<file path="config.mk">
export PLATFORM = asap7
export DESIGN_NAME = fetch_unit_flat
export DESIGN_NICKNAME = d
export VERILOG_FILES = /design/src/rtl/fetch_unit_pkg.sv /design/src/rtl/fetch_unit_if.sv /design/src/rtl/fetch_unit_pc_next_sel.sv /design/src/rtl/fetch_unit.sv /design/src/flat_wrapper.sv
export SDC_FILE = /design/constraint.sdc
export NUM_CORES = 1
export LEC_CHECK = 0
export BUFFER_PORTS_ARGS = -buffer_cell BUFx2_ASAP7_75t_R
export CELL_PAD_IN_SITES_DETAIL_PLACEMENT = 0
export CELL_PAD_IN_SITES_GLOBAL_PLACEMENT = 1
export CORE_MARGIN = 2
export CORE_UTILIZATION = 35
export CORNER = TC
export CTS_BUF_LIST = BUFx4_ASAP7_75t_R
export DETAILED_ROUTE_END_ITERATION = 12
export PLACE_DENSITY = 0.72
export SKIP_CTS_REPAIR_TIMING = 1
export SYNTH_ARGS = -nofsm -noshare
export SYNTH_HDL_FRONTEND = slang
export SYNTH_SLANG_ARGS = --single-unit
</file>
<file path="constraint.sdc">
# times in ps, capacitances in fF
create_clock -name clk -period 385 [get_ports clk]
set_input_delay 19.25 -clock clk [delete_from_list [all_inputs] [get_ports clk]]
set_output_delay 19.25 -clock clk [all_outputs]
set_load 1 [all_outputs]
</file>
<file path="src/rtl/fetch_unit_pkg.sv">
// fetch_unit_pkg: shared state encoding and reset constants for the fetch stage
package fetch_unit_pkg;
  typedef enum logic [1:0] {ST_IDLE, ST_FETCH, ST_HOLD, ST_HALT} state_t;
  localparam logic [31:0] NOP_INSTR = 32'h0000_0013;
  localparam logic [31:0] RESET_PC_DEFAULT = 32'h0000_0000;
endpackage

</file>
<file path="src/rtl/fetch_unit_if.sv">
// fetch_unit_if: instruction-memory and core-side signals of the fetch stage
interface fetch_unit_if #(parameter int ADDR_W = 32);
  logic              imem_req;
  logic [ADDR_W-1:0] imem_addr;
  logic              imem_rvalid;
  logic [31:0]       imem_rdata;
  logic              instr_valid;
  logic              instr_ready;
  logic              PCSrc;
  logic [ADDR_W-1:0] PCTarget;
  logic [31:0]       Instr;
  logic [6:0]        Op;
  logic [2:0]        funct3;
  logic              funct7;
  logic [ADDR_W-1:0] PC;
  logic [ADDR_W-1:0] PCPlus4;
  logic [31:0]       instret;
  logic              fetch_err;
  modport master (
    output imem_req, imem_addr, instr_valid, Instr, Op, funct3, funct7, PC, PCPlus4, instret, fetch_err,
    input  imem_rvalid, imem_rdata, instr_ready, PCSrc, PCTarget
  );
  modport slave (
    input  imem_req, imem_addr, instr_valid, Instr, Op, funct3, funct7, PC, PCPlus4, instret, fetch_err,
    output imem_rvalid, imem_rdata, instr_ready, PCSrc, PCTarget
  );
endinterface

</file>
<file path="src/rtl/fetch_unit_pc_next_sel.sv">
// pc_next_sel: PC+4, branch/jump next-PC mux and misaligned-target detection
module pc_next_sel #(parameter int ADDR_W = 32) (
  input  logic [ADDR_W-1:0] i_pc,
  input  logic              i_pc_src,
  input  logic [ADDR_W-1:0] i_pc_target,
  output logic [ADDR_W-1:0] o_pc_plus4,
  output logic [ADDR_W-1:0] o_pc_next,
  output logic              o_misalign
);
  assign o_pc_plus4 = i_pc + ADDR_W'(4);
  assign o_pc_next  = i_pc_src ? i_pc_target : o_pc_plus4;
  assign o_misalign = i_pc_src & (|i_pc_target[1:0]);
endmodule

</file>
<file path="src/rtl/fetch_unit.sv">
// fetch_unit: single-outstanding instruction fetch with PC, instruction register and retire counter
module fetch_unit import fetch_unit_pkg::*; #(
  parameter int              ADDR_W   = 32,
  parameter logic [ADDR_W-1:0] RESET_PC = ADDR_W'(RESET_PC_DEFAULT)
) (
  input logic         clk,
  input logic         rst,
  fetch_unit_if.master bus
);
  state_t            r_state, w_next;
  logic [ADDR_W-1:0] r_pc, w_pc_plus4, w_pc_next;
  logic [31:0]       r_instr, r_instret;
  logic              r_err, w_misalign, w_retire;
  pc_next_sel #(.ADDR_W(ADDR_W)) u_pc_next_sel (
    .i_pc        (r_pc),
    .i_pc_src    (bus.PCSrc),
    .i_pc_target (bus.PCTarget),
    .o_pc_plus4  (w_pc_plus4),
    .o_pc_next   (w_pc_next),
    .o_misalign  (w_misalign)
  );
  always_ff @(posedge clk or negedge rst) begin
    if (!rst) begin
      r_state   <= ST_IDLE;
      r_pc      <= RESET_PC;
      r_instr   <= NOP_INSTR;
      r_instret <= '0;
      r_err     <= 1'b0;
    end else begin
      r_state <= w_next;
      if (r_state == ST_FETCH && bus.imem_rvalid) r_instr <= bus.imem_rdata;
      if (w_retire) begin
        r_instret <= r_instret + 32'd1;
        if (w_misalign) r_err <= 1'b1;
        else r_pc <= w_pc_next;
      end
    end
  end
  always_comb begin
    w_retire = (r_state == ST_HOLD) && bus.instr_ready;
    w_next   = r_state;
    case (r_state)
      ST_IDLE:  w_next = ST_FETCH;
      ST_FETCH: w_next = bus.imem_rvalid ? ST_HOLD : ST_FETCH;
      ST_HOLD:  w_next = !w_retire ? ST_HOLD : (w_misalign ? ST_HALT : ST_FETCH);
      default:  w_next = ST_HALT;
    endcase
  end
  assign bus.imem_req    = r_state == ST_FETCH;
  assign bus.imem_addr   = r_pc;
  assign bus.instr_valid = r_state == ST_HOLD;
  assign bus.Instr       = r_instr;
  assign bus.Op          = r_instr[6:0];
  assign bus.funct3      = r_instr[14:12];
  assign bus.funct7      = r_instr[30];
  assign bus.PC          = r_pc;
  assign bus.PCPlus4     = w_pc_plus4;
  assign bus.instret     = r_instret;
  assign bus.fetch_err   = r_err;
endmodule

</file>
<file path="src/flat_wrapper.sv">
// flat-port wrapper written by rule: the top's interface ports become plain ports
module fetch_unit_flat import fetch_unit_pkg::*;
#(
  parameter int              ADDR_W   = 32,
  parameter logic [ADDR_W-1:0] RESET_PC = ADDR_W'(RESET_PC_DEFAULT)
)
  (clk, rst, bus_imem_req, bus_imem_addr, bus_instr_valid, bus_Instr, bus_Op, bus_funct3, bus_funct7, bus_PC, bus_PCPlus4, bus_instret, bus_fetch_err, bus_imem_rvalid, bus_imem_rdata, bus_instr_ready, bus_PCSrc, bus_PCTarget);
  fetch_unit_if #(.ADDR_W(ADDR_W)) bus_i ();
  input logic clk;
  input logic rst;
  output wire logic [$bits(bus_i.imem_req)-1:0] bus_imem_req;
  output wire logic [$bits(bus_i.imem_addr)-1:0] bus_imem_addr;
  output wire logic [$bits(bus_i.instr_valid)-1:0] bus_instr_valid;
  output wire logic [$bits(bus_i.Instr)-1:0] bus_Instr;
  output wire logic [$bits(bus_i.Op)-1:0] bus_Op;
  output wire logic [$bits(bus_i.funct3)-1:0] bus_funct3;
  output wire logic [$bits(bus_i.funct7)-1:0] bus_funct7;
  output wire logic [$bits(bus_i.PC)-1:0] bus_PC;
  output wire logic [$bits(bus_i.PCPlus4)-1:0] bus_PCPlus4;
  output wire logic [$bits(bus_i.instret)-1:0] bus_instret;
  output wire logic [$bits(bus_i.fetch_err)-1:0] bus_fetch_err;
  input wire logic [$bits(bus_i.imem_rvalid)-1:0] bus_imem_rvalid;
  input wire logic [$bits(bus_i.imem_rdata)-1:0] bus_imem_rdata;
  input wire logic [$bits(bus_i.instr_ready)-1:0] bus_instr_ready;
  input wire logic [$bits(bus_i.PCSrc)-1:0] bus_PCSrc;
  input wire logic [$bits(bus_i.PCTarget)-1:0] bus_PCTarget;
  assign bus_imem_req = bus_i.imem_req;
  assign bus_imem_addr = bus_i.imem_addr;
  assign bus_instr_valid = bus_i.instr_valid;
  assign bus_Instr = bus_i.Instr;
  assign bus_Op = bus_i.Op;
  assign bus_funct3 = bus_i.funct3;
  assign bus_funct7 = bus_i.funct7;
  assign bus_PC = bus_i.PC;
  assign bus_PCPlus4 = bus_i.PCPlus4;
  assign bus_instret = bus_i.instret;
  assign bus_fetch_err = bus_i.fetch_err;
  assign bus_i.imem_rvalid = bus_imem_rvalid;
  assign bus_i.imem_rdata = bus_imem_rdata;
  assign bus_i.instr_ready = bus_instr_ready;
  assign bus_i.PCSrc = bus_PCSrc;
  assign bus_i.PCTarget = bus_PCTarget;
  fetch_unit #(.ADDR_W(ADDR_W), .RESET_PC(RESET_PC)) u_core (.clk(clk), .rst(rst), .bus(bus_i));
endmodule
</file>
==> results of run 1 <==
state kept, by name, indices dropped and copies added, names as in the netlist:
register,count
u_core.r_state,2
u_core.bus.instret,32
u_core.bus.PC,32
u_core.bus.Instr,32
u_core.bus.fetch_err,1
per-layer routing:
layer	vias to the layer above	GRT usage	share of wire
M1	2731	-	-
M2	3997	0.1661	0.39
M3	518	0.1285	0.43
M4	114	0.05028	0.14
M5	0	0.02108	0.042
M6	0	0	0
M7	-	0	0
worst max path at each step:
| stage | from | end | slack (ps) | cells past startpoint |
|---|---|---|---|---|
| 2_1_floorplan | u_core.r_state[0] | u_core.bus.instret[29] | 74 | 7 |
| 3_3_place_gp | u_core.r_state[0] | u_core.bus.instret[23] | 35 | 5 |
| 3_5_place_dp | u_core.r_state[0] | u_core.bus.instret[21] | 32 | 5 |
| 4_1_cts | u_core.bus.PC[3] | bus_PCPlus4[28] | -33 | 5 |
| 5_1_grt | u_core.bus.PC[4] | bus_PCPlus4[28] | -12 | 5 |
| 6_report | u_core.bus.PC[3] | bus_PCPlus4[28] | 0.2 | 5 |
per-stage QoR:
stage	power (W)	std cells	hold WS [ps]	setup slack (ps)
3_5_place_dp	0.001248	1000	47.23	31.65
5_1_grt	0.001520	1156	0.3089	-11.98
3_3_place_gp	0.001246	1000	46.87	35.00
4_1_cts	0.001426	1016	-34.53	-33.15
2_1_floorplan	0.0009809	704	-7.418	74.15
6_report	0.001454	1156	2.927	0.2254
cell families after synthesis:
family / synth area share
other: 0.0005243
flip-flops: 0.4498
AO/OA/AOI/OAI: 0.1361
buffers and inverters: 0.1202
XOR/XNOR: 0.08983
AND/OR/NAND/NOR: 0.2034
power by group:
part | switching, W | leakage (nW) | internal, W
Clock | 0.000123 | 2.17 | 0.0000565
Sequential | 0.0000867 | 17.1 | 0.000434
Combinational | 0.000353 | 66.2 | 0.000401
layout make-up:
cell class                      count  area, sq um  area share
Sequential cell                    99        37.53      0.3214
Tap cell                          112        3.266     0.02797
Tie cell                           99        4.330     0.03708
Clock inverter                      7        1.050    0.008990
Inverter                          106        4.651     0.03983
Multi-Input combinational cell    332        35.88      0.3073
Timing Repair Buffer              392        29.15      0.2496
Clock buffer                        9       0.9185    0.007866
cells in the final DEF (no fill, tap or decap), drive strengths merged, types with 16 or more instances in the layout:
master     count
BUF          401
INV          112
DFFASRHQN     99
TIEHI         99
AO21          56
XNOR2         45
AND2          43
OR3           30
OR4           28
AND3          28
AO221         16
worst max-delay path, delay by kind of cell, from the launching register on:
kind | cells | cell delay [ps]
simple gates | 3 | 165
flops | 1 | 77
xor+xnor | 1 | 35
buf+inv | 1 | 17
==> run summary, run 1 <==
Status: complete, no violations
GPL Wtd Cong: 0.5417
Reg-to-reg endpoint: u_core.bus.instret[18]
Routed wl M3: 1077 um
Syn Area/Cell: 0.1377 sq um
Post-synthesis async set-or-reset flop share: 1.000
Final Util: 0.5036
Crit end category: output port
Slew Viols, Final: 0
Root Buffer: BUFx4
Register bit total from synthesis: 99
Leakage: 85.52 nW
Starting DRT DRC Count: 168
Fin crit share: 0.9994
Via count: 7360
Total wire length: 2529 um
Layout area overhead: 39.97%
Die Ht: 19.44 um
I/O pin cnt: 243
Largest net degree at the start of global routing: 58
Worst Hold End: u_core.bus.PC[3]
Clock period minus worst slack: 384.8 ps
DIE AREA: 377.8 sq um
Cell with the most instances after synthesis: INVx1
Placed instance area: 104.3 sq um
Flop-to-flop setup slack: 33 ps
Number of cell rows: 56
Share of cells above drive strength 1: 0.4895
# setup viols final: 0
N_diodes: 0
Post-DP HPWL: 1931 um
Design area: 116.8 sq um
Rel. slew slack: 0.5230
# fillers: 1293
Hold path depth: 4
Synth Instances: 606
Max-cap violations: 0
CTS tree: built
Crit path launch type: register
M2 wire length: 994 um
Maximum vdd drop: 3.821 mV
# port buffers: 242
Largest fanout on the critical path: 7
Slowest CP cell: DFFASRHQNx1
Worst Tran Pin Value: 152.6 ps
Ys Warns: 1
Min-Delay Path Class: in2reg
P per Cell Area: 12450 nW/um^2
R2R Path Start: u_core.r_state[0]
Drt pass-1 iters: 4
DR WL/cell: 2.188 um
Most area-consuming cells after synthesis: DFFASRHQNx1 45%, XNOR2x2 7.1%, AO21x1 5.9%
Core Box Area: 231.9 sq um
Reg clk slew, reported paths: 33 ps
DRT antenna net count: 0
CP arrival: 366 ps
Critical path, cell by cell: OR4x2 -> OR3x1 -> OR4x1 -> XNOR2x2 -> BUFx3
Sum Neg Setup Slack: 0 ps
Worst R2R Path Depth: 5
GRT Total Usage: 0.07386
Die W: 19.44 um
CTS Buf Count: 9
CTS sink cnt: 99
Grt ovf: 0
Layout Nets: 1108
Worst-Skew Late Latency: 72 ps
Highest Clock Rate: 2599 MHz
Routed M4 length: 350 um
Post-synth top flop: DFFASRHQNx1
RSZ-0062 raised after global routing: true
First-pass GRT wire length: 3568 um
Hold Startpoint: bus_PCTarget[3]
Max H-tree Level: 3
CP peak stage delay: 77 ps
Post-synthesis sequential area ratio: 0.4498
Area share of the largest cell type after synthesis: 0.4498
Critical path class: reg2out
Vias/cell: 6.367
DRC: 0
Final hold violations: 0
Yosys cell types: 31
Mapped Area: 83.43 sq um
Post-synth top area cell: DFFASRHQNx1
Post-synth top cells: 105 x INVx1, 99 x DFFASRHQNx1, 63 x BUFx2
Vias in the first global route: 5960
Starting Density: 0.3598
Worst Skew: 7.872 ps
Max clock buf depth: 2
CP Data Required Time: 366 ps
No activity file was read; power rests on OpenSTA's default activity.
==> inputs of run 2 (changes only) <==
--- a/config.mk
+++ b/config.mk
@@ -8,11 +8,13 @@
 export BUFFER_PORTS_ARGS = -buffer_cell BUFx2_ASAP7_75t_R
 export CELL_PAD_IN_SITES_DETAIL_PLACEMENT = 0
 export CELL_PAD_IN_SITES_GLOBAL_PLACEMENT = 1
+export CORE_ASPECT_RATIO = 0.5
 export CORE_MARGIN = 2
 export CORE_UTILIZATION = 35
 export CORNER = TC
 export CTS_BUF_LIST = BUFx4_ASAP7_75t_R
 export DETAILED_ROUTE_END_ITERATION = 12
+export HOLD_SLACK_MARGIN = 5.0
 export PLACE_DENSITY = 0.72
 export SKIP_CTS_REPAIR_TIMING = 1
 export SYNTH_ARGS = -nofsm -noshare
==> run 2 against run 1 <==
The run now ends with setup timing unresolved. First-iteration DRC count shrank 14%. Worst hold slack gained 9.3 ps. Wire length grew 0.67%. Die area grew 2.0%. Clock-buffer cell count is the same. Global-route usage grew 0.16 points. Flip-flop and latch count is the same. Sequential share of layout area is the same. Core utilization grew 0.60 points. Via count grew 1.3%. Clock skew shrank 3.2 ps. Design area is the same. Highest routed layer unchanged.
==> run summary, run 2 (same netlist as run 1, synthesis figures left out) <==
Die Ht: 14.92 um
Design area: 116.8 sq um
Most frequent cells in the layout: 370 x BUFx2, 105 x INVx1, 99 x DFFASRHQNx1, 99 x TIEHIx1, 56 x AO21x1
Final hold violations: 0
Worst setup path end: bus_PCPlus4[28]
GPL Wtd Cong: 0.5490
# fillers: 1281
Layout Nets: 1126
DR WL/cell: 2.233 um
# setup viols final: 1
CTS sink cnt: 99
CP peak stage delay: 75 ps
R2R Path Start: u_core.r_state[0]
Worst Tran Pin Value: 225.5 ps
Largest fanout on the critical path: 5
CTS Buf Count: 9
Post-DP HPWL: 1926 um
Flop-to-flop setup slack: 26 ps
Layout area overhead: 39.97%
Via count: 7456
Maximum vdd drop: 4.881 mV
Vias/cell: 6.540
Sequential share of power: 0.361
Share of cells above drive strength 1: 0.4991
Int Pwr: 0.0008957 W
Worst-Skew Late Latency: 70 ps
Final worst setup slack: -2.767 ps
DRT antenna net count: 0
Leakage: 86.92 nW
Max-cap violations: 0
Crit path launch type: register
Starting DRT DRC Count: 145
Clock period minus worst slack: 387.8 ps
Placed instance area: 103.4 sq um
Core Box Area: 229.2 sq um
Commonest non-fill, non-tap cell in the layout: BUFx2
CTS tree: built
Slew Viols, Final: 0
Crit end category: output port
Min-Delay Path Class: in2reg
Fin crit share: 1.007
N_diodes: 0
Sw frac: 0.3797
Highest Clock Rate: 2579 MHz
Rel. slew slack: 0.2954
Starting Density: 0.3641
Multi-input gate area: 36.01 sq um
CP arrival: 369 ps
Die W: 25.83 um
Grt ovf: 0
Largest net degree at the start of global routing: 51
Worst R2R Path Depth: 6
Clock power frac: 0.110
Max clock buf depth: 2
DRC: 0
CP most frequent cell: OR4x2
GRT Total Usage: 0.07550
RSZ-0062 raised after global routing: true
Critical path, cell by cell: OR4x2 -> OR3x1 -> OR4x2 -> XNOR2x2 -> BUFx3
Drt pass-1 iters: 4
Sum Neg Setup Slack: -2.767 ps
Reg area: 37.53 sq um
# port buffers: 242
DIE AREA: 385.4 sq um
Worst Skew: 4.658 ps
Pwr Total: 0.001444 W
Number of cell rows: 39
P per Cell Area: 12370 nW/um^2
Sw Pwr: 0.0005483 W
First-pass GRT wire length: 3652 um
CP startpoint: u_core.bus.PC[3]
Reg clk slew, reported paths: 31 ps
Min Hold Slack: 12.21 ps
Comb pwr share: 0.529
Violated checks: setup timing
Total wire length: 2546 um
Status: complete, but fails checks
Reg-to-reg endpoint: u_core.bus.instret[15]
Vias in the first global route: 6307
Root Buffer: BUFx4
Critical path class: reg2out
I/O pin cnt: 243
Max H-tree Level: 3
CP Data Required Time: 366 ps
Slowest CP cell: DFFASRHQNx1
run 2: worst min-delay path by stage:
stage | from | end | slack [ps] | cells after the start
floorplan | rst | u_core.bus.Instr[0] | -7 | 0
global placement | bus_imem_rdata[0] | u_core.bus.Instr[0] | 47 | 2
detailed placement | rst | u_core.bus.PC[26] | 45 | 1
CTS | bus_imem_rdata[0] | u_core.bus.Instr[0] | -38 | 2
global route | bus_instr_ready | u_core.bus.PC[4] | 6 | 4
finish | bus_PCTarget[1] | u_core.bus.PC[2] | 12 | 5
run 2: per-stage QoR:
stage,utilization,cells,setup slack (ps)
after CTS,0.4575,985,-25.68
after global routing,0.5096,1140,-15.74
after floorplan,-,704,74.15
final,0.5096,1140,-2.767
after detailed placement,0.4512,969,28.41
after global placement,0.4512,969,31.36
run 2: critical path: cells and delay by family (launching register included):
family	cells	cell delay, ps
AND/OR/NAND/NOR	3	170
flip-flops	1	75
buffers and inverters	1	17
XOR/XNOR	1	33
run 2: per-layer routing:
layer | wire (um) | global-route usage | part of all wire | vias up
M6 | 0 | 0 | 0 | 0
M5 | 239 | 0.04937 | 0.094 | 0
M3 | 1278 | 0.1526 | 0.50 | 475
M7 | 0 | 0 | 0 | -
M4 | 232 | 0.03486 | 0.091 | 202
M1 | - | - | - | 2767
M2 | 795 | 0.1353 | 0.31 | 4012
run 2: area by class of cell:
type	count	share of cell area
Tie cell	99	0.03708
Multi-Input combinational cell	332	0.3084
Clock buffer	9	0.007866
Tap cell	78	0.01948
Sequential cell	99	0.3214
Inverter	106	0.03983
Timing Repair Buffer	410	0.2615
Clock inverter	7	0.004495
run 2: power groups by stage:
stage,logic (W),registers (W),clock network [W]
floorplan,0.000462,0.000519,0
finish,0.000764,0.000521,0.000159
detailed placement,0.000710,0.000535,0
CTS,0.000714,0.000526,0.000164
global route,0.000810,0.000528,0.000173
global placement,0.000709,0.000533,0
==> inputs of run 3 (changes only) <==
--- a/config.mk
+++ b/config.mk
@@ -16,6 +16,7 @@
 export DETAILED_ROUTE_END_ITERATION = 12
 export HOLD_SLACK_MARGIN = 5.0
 export PLACE_DENSITY = 0.72
+export RECOVER_POWER = 50
 export SKIP_CTS_REPAIR_TIMING = 1
 export SYNTH_ARGS = -nofsm -noshare
 export SYNTH_HDL_FRONTEND = slang
==> run 3 against run 2 <==
The run still ends with setup timing unresolved. Clock-buffer cell count unchanged. Die area unchanged. Clock power about the same. Critical path depth did not move. Flip-flop and latch count unchanged. Total power is 0.12% lower. Worst hold slack better by 0.17 ps. Cell count unchanged. Sequential share of layout area is essentially flat. Sequential power about the same. Global-route usage is the same. Critical path type unchanged. Critical endpoint unchanged.
==> run summary, run 3 (same netlist as run 1, synthesis figures left out) <==
Status: complete, but fails checks
Violated checks: setup timing
Final hold violations: 0
Total wire length: 2548 um
Starting Density: 0.3641
CP Data Required Time: 366 ps
CP most frequent cell: OR4x2
Post-DP HPWL: 1926 um
CP arrival: 369 ps
Max clock buf depth: 2
Int Pwr: 0.0008945 W
Crit end category: output port
DIE AREA: 385.4 sq um
Max H-tree Level: 3
Worst Skew: 4.963 ps
Worst-Skew Late Latency: 71 ps
Routed M4 length: 223 um
M2 wire length: 807 um
Clock period minus worst slack: 387.8 ps
GPL Wtd Cong: 0.5490
Fin crit share: 1.007
# setup viols final: 1
CP peak stage delay: 75 ps
Critical path, cell by cell: OR4x2 -> OR3x1 -> OR4x2 -> XNOR2x2 -> BUFx3
Share of cells above drive strength 1: 0.4991
Via count: 7420
RSZ-0062 raised after global routing: true
Root Buffer: BUFx4
# port buffers: 242
Sw frac: 0.3797
First-pass GRT wire length: 3652 um
Layout Nets: 1126
Number of buffers and inverters on the critical path: 1
Leakage: 86.69 nW
Maximum vdd drop: 4.880 mV
Slew Viols, Final: 0
Comb pwr share: 0.529
Drt pass-1 iters: 3
I/O pin cnt: 243
GRT Total Usage: 0.07550
DRT antenna net count: 0
Core Box Area: 229.2 sq um
Dpl cells: 969
N_diodes: 0
P per Cell Area: 12360 nW/um^2
Largest fanout on the critical path: 5
Placed instance area: 103.4 sq um
Crit path launch type: register
Sw Pwr: 0.0005477 W
Worst Tran Pin Value: 222.4 ps
Highest Clock Rate: 2579 MHz
Layout area overhead: 39.86%
Post-route insts no fill: 1140
Die W: 25.83 um
Critical path class: reg2out
Slowest CP cell: DFFASRHQNx1
Min-Delay Path Class: in2reg
CTS tree: built
DR WL/cell: 2.235 um
Die Ht: 14.92 um
Largest net degree at the start of global routing: 51
DRC: 0
Rel. slew slack: 0.3050
Routed wl M3: 1277 um
Sequential share of power: 0.361
Starting DRT DRC Count: 148
Commonest non-fill, non-tap cell in the layout: BUFx2
Max-cap violations: 0
Most frequent cells in the layout: 376 x BUFx2, 105 x INVx1, 99 x DFFASRHQNx1, 99 x TIEHIx1, 56 x AO21x1
Grt ovf: 0
Vias in the first global route: 6307
CTS sink cnt: 99
Number of cell rows: 39
Vias/cell: 6.509
Reg clk slew, reported paths: 31 ps
Design area: 116.7 sq um
Final worst setup slack: -2.751 ps
Clock power frac: 0.110
CTS Buf Count: 9
Cell family with most CP delay: simple AND/OR/NAND/NOR gates
[run 3: per-layer routing]
metal  part of all wire  up-vias  GRT usage
M6                    0        0          0
M3                 0.50      468     0.1526
M1                    -     2767          -
M2                 0.32     3985     0.1353
M4                0.088      200    0.03486
M7                    0        -          0
M5                0.094        0    0.04937
[run 3: final timing paths]
kind | start | slack (ps) | cells past startpoint | end
worst max-delay path | u_core.bus.PC[3] | -3 | 5 | bus_PCPlus4[28]
worst min register to register | u_core.bus.PC[0] | 59 | 1 | u_core.bus.PC[0]
worst min-delay path | bus_instr_ready | 12 | 4 | u_core.bus.PC[4]
min in group asynchronous | rst | 25 | 5 | u_core.bus.Instr[0]
worst max register to register | u_core.r_state[0] | 27 | 6 | u_core.bus.instret[15]
max in group asynchronous | rst | 269 | 5 | u_core.bus.Instr[11]
[run 3: tightest hold or removal path, delay by kind of cell]
kind | cells | cell delay [ps]
buffers and inverters | 3 | 59
AO/OA/AOI/OAI | 1 | 23
[run 3: layout make-up]
cell class	instances	area [sq um]
clock inverter	7	0.5249
fill	1284	112.5
sequential	99	37.53
tie	99	4.330
multi-input combinational	332	36.01
tap	78	2.274
timing repair buffer	410	30.44
inverter	106	4.651
clock buffer	9	0.9185
[run 3: stage by stage]
stage | hold slack (ps) | power, W | setup TNS, ps | utilization | setup slack, ps
after floorplan | -7.418 | 0.0009809 | 0 | - | 74.15
after global placement | 46.94 | 0.001242 | 0 | 0.4512 | 31.36
after detailed placement | 45.40 | 0.001245 | 0 | 0.4512 | 28.41
after CTS | -38.39 | 0.001404 | -180.0 | 0.4575 | -25.68
after global routing | 6.326 | 0.001510 | -63.07 | 0.5092 | -15.74
final | 12.38 | 0.001442 | -2.751 | 0.5092 | -2.751
[run 3: power by group through the flow]
stage	sequential (W)	combinational, W	clock, W
global placement	0.000533	0.000709	0
finish	0.000520	0.000763	0.000159
CTS	0.000526	0.000714	0.000164
floorplan	0.000519	0.000462	0
detailed placement	0.000535	0.000710	0
global route	0.000528	0.000809	0.000173
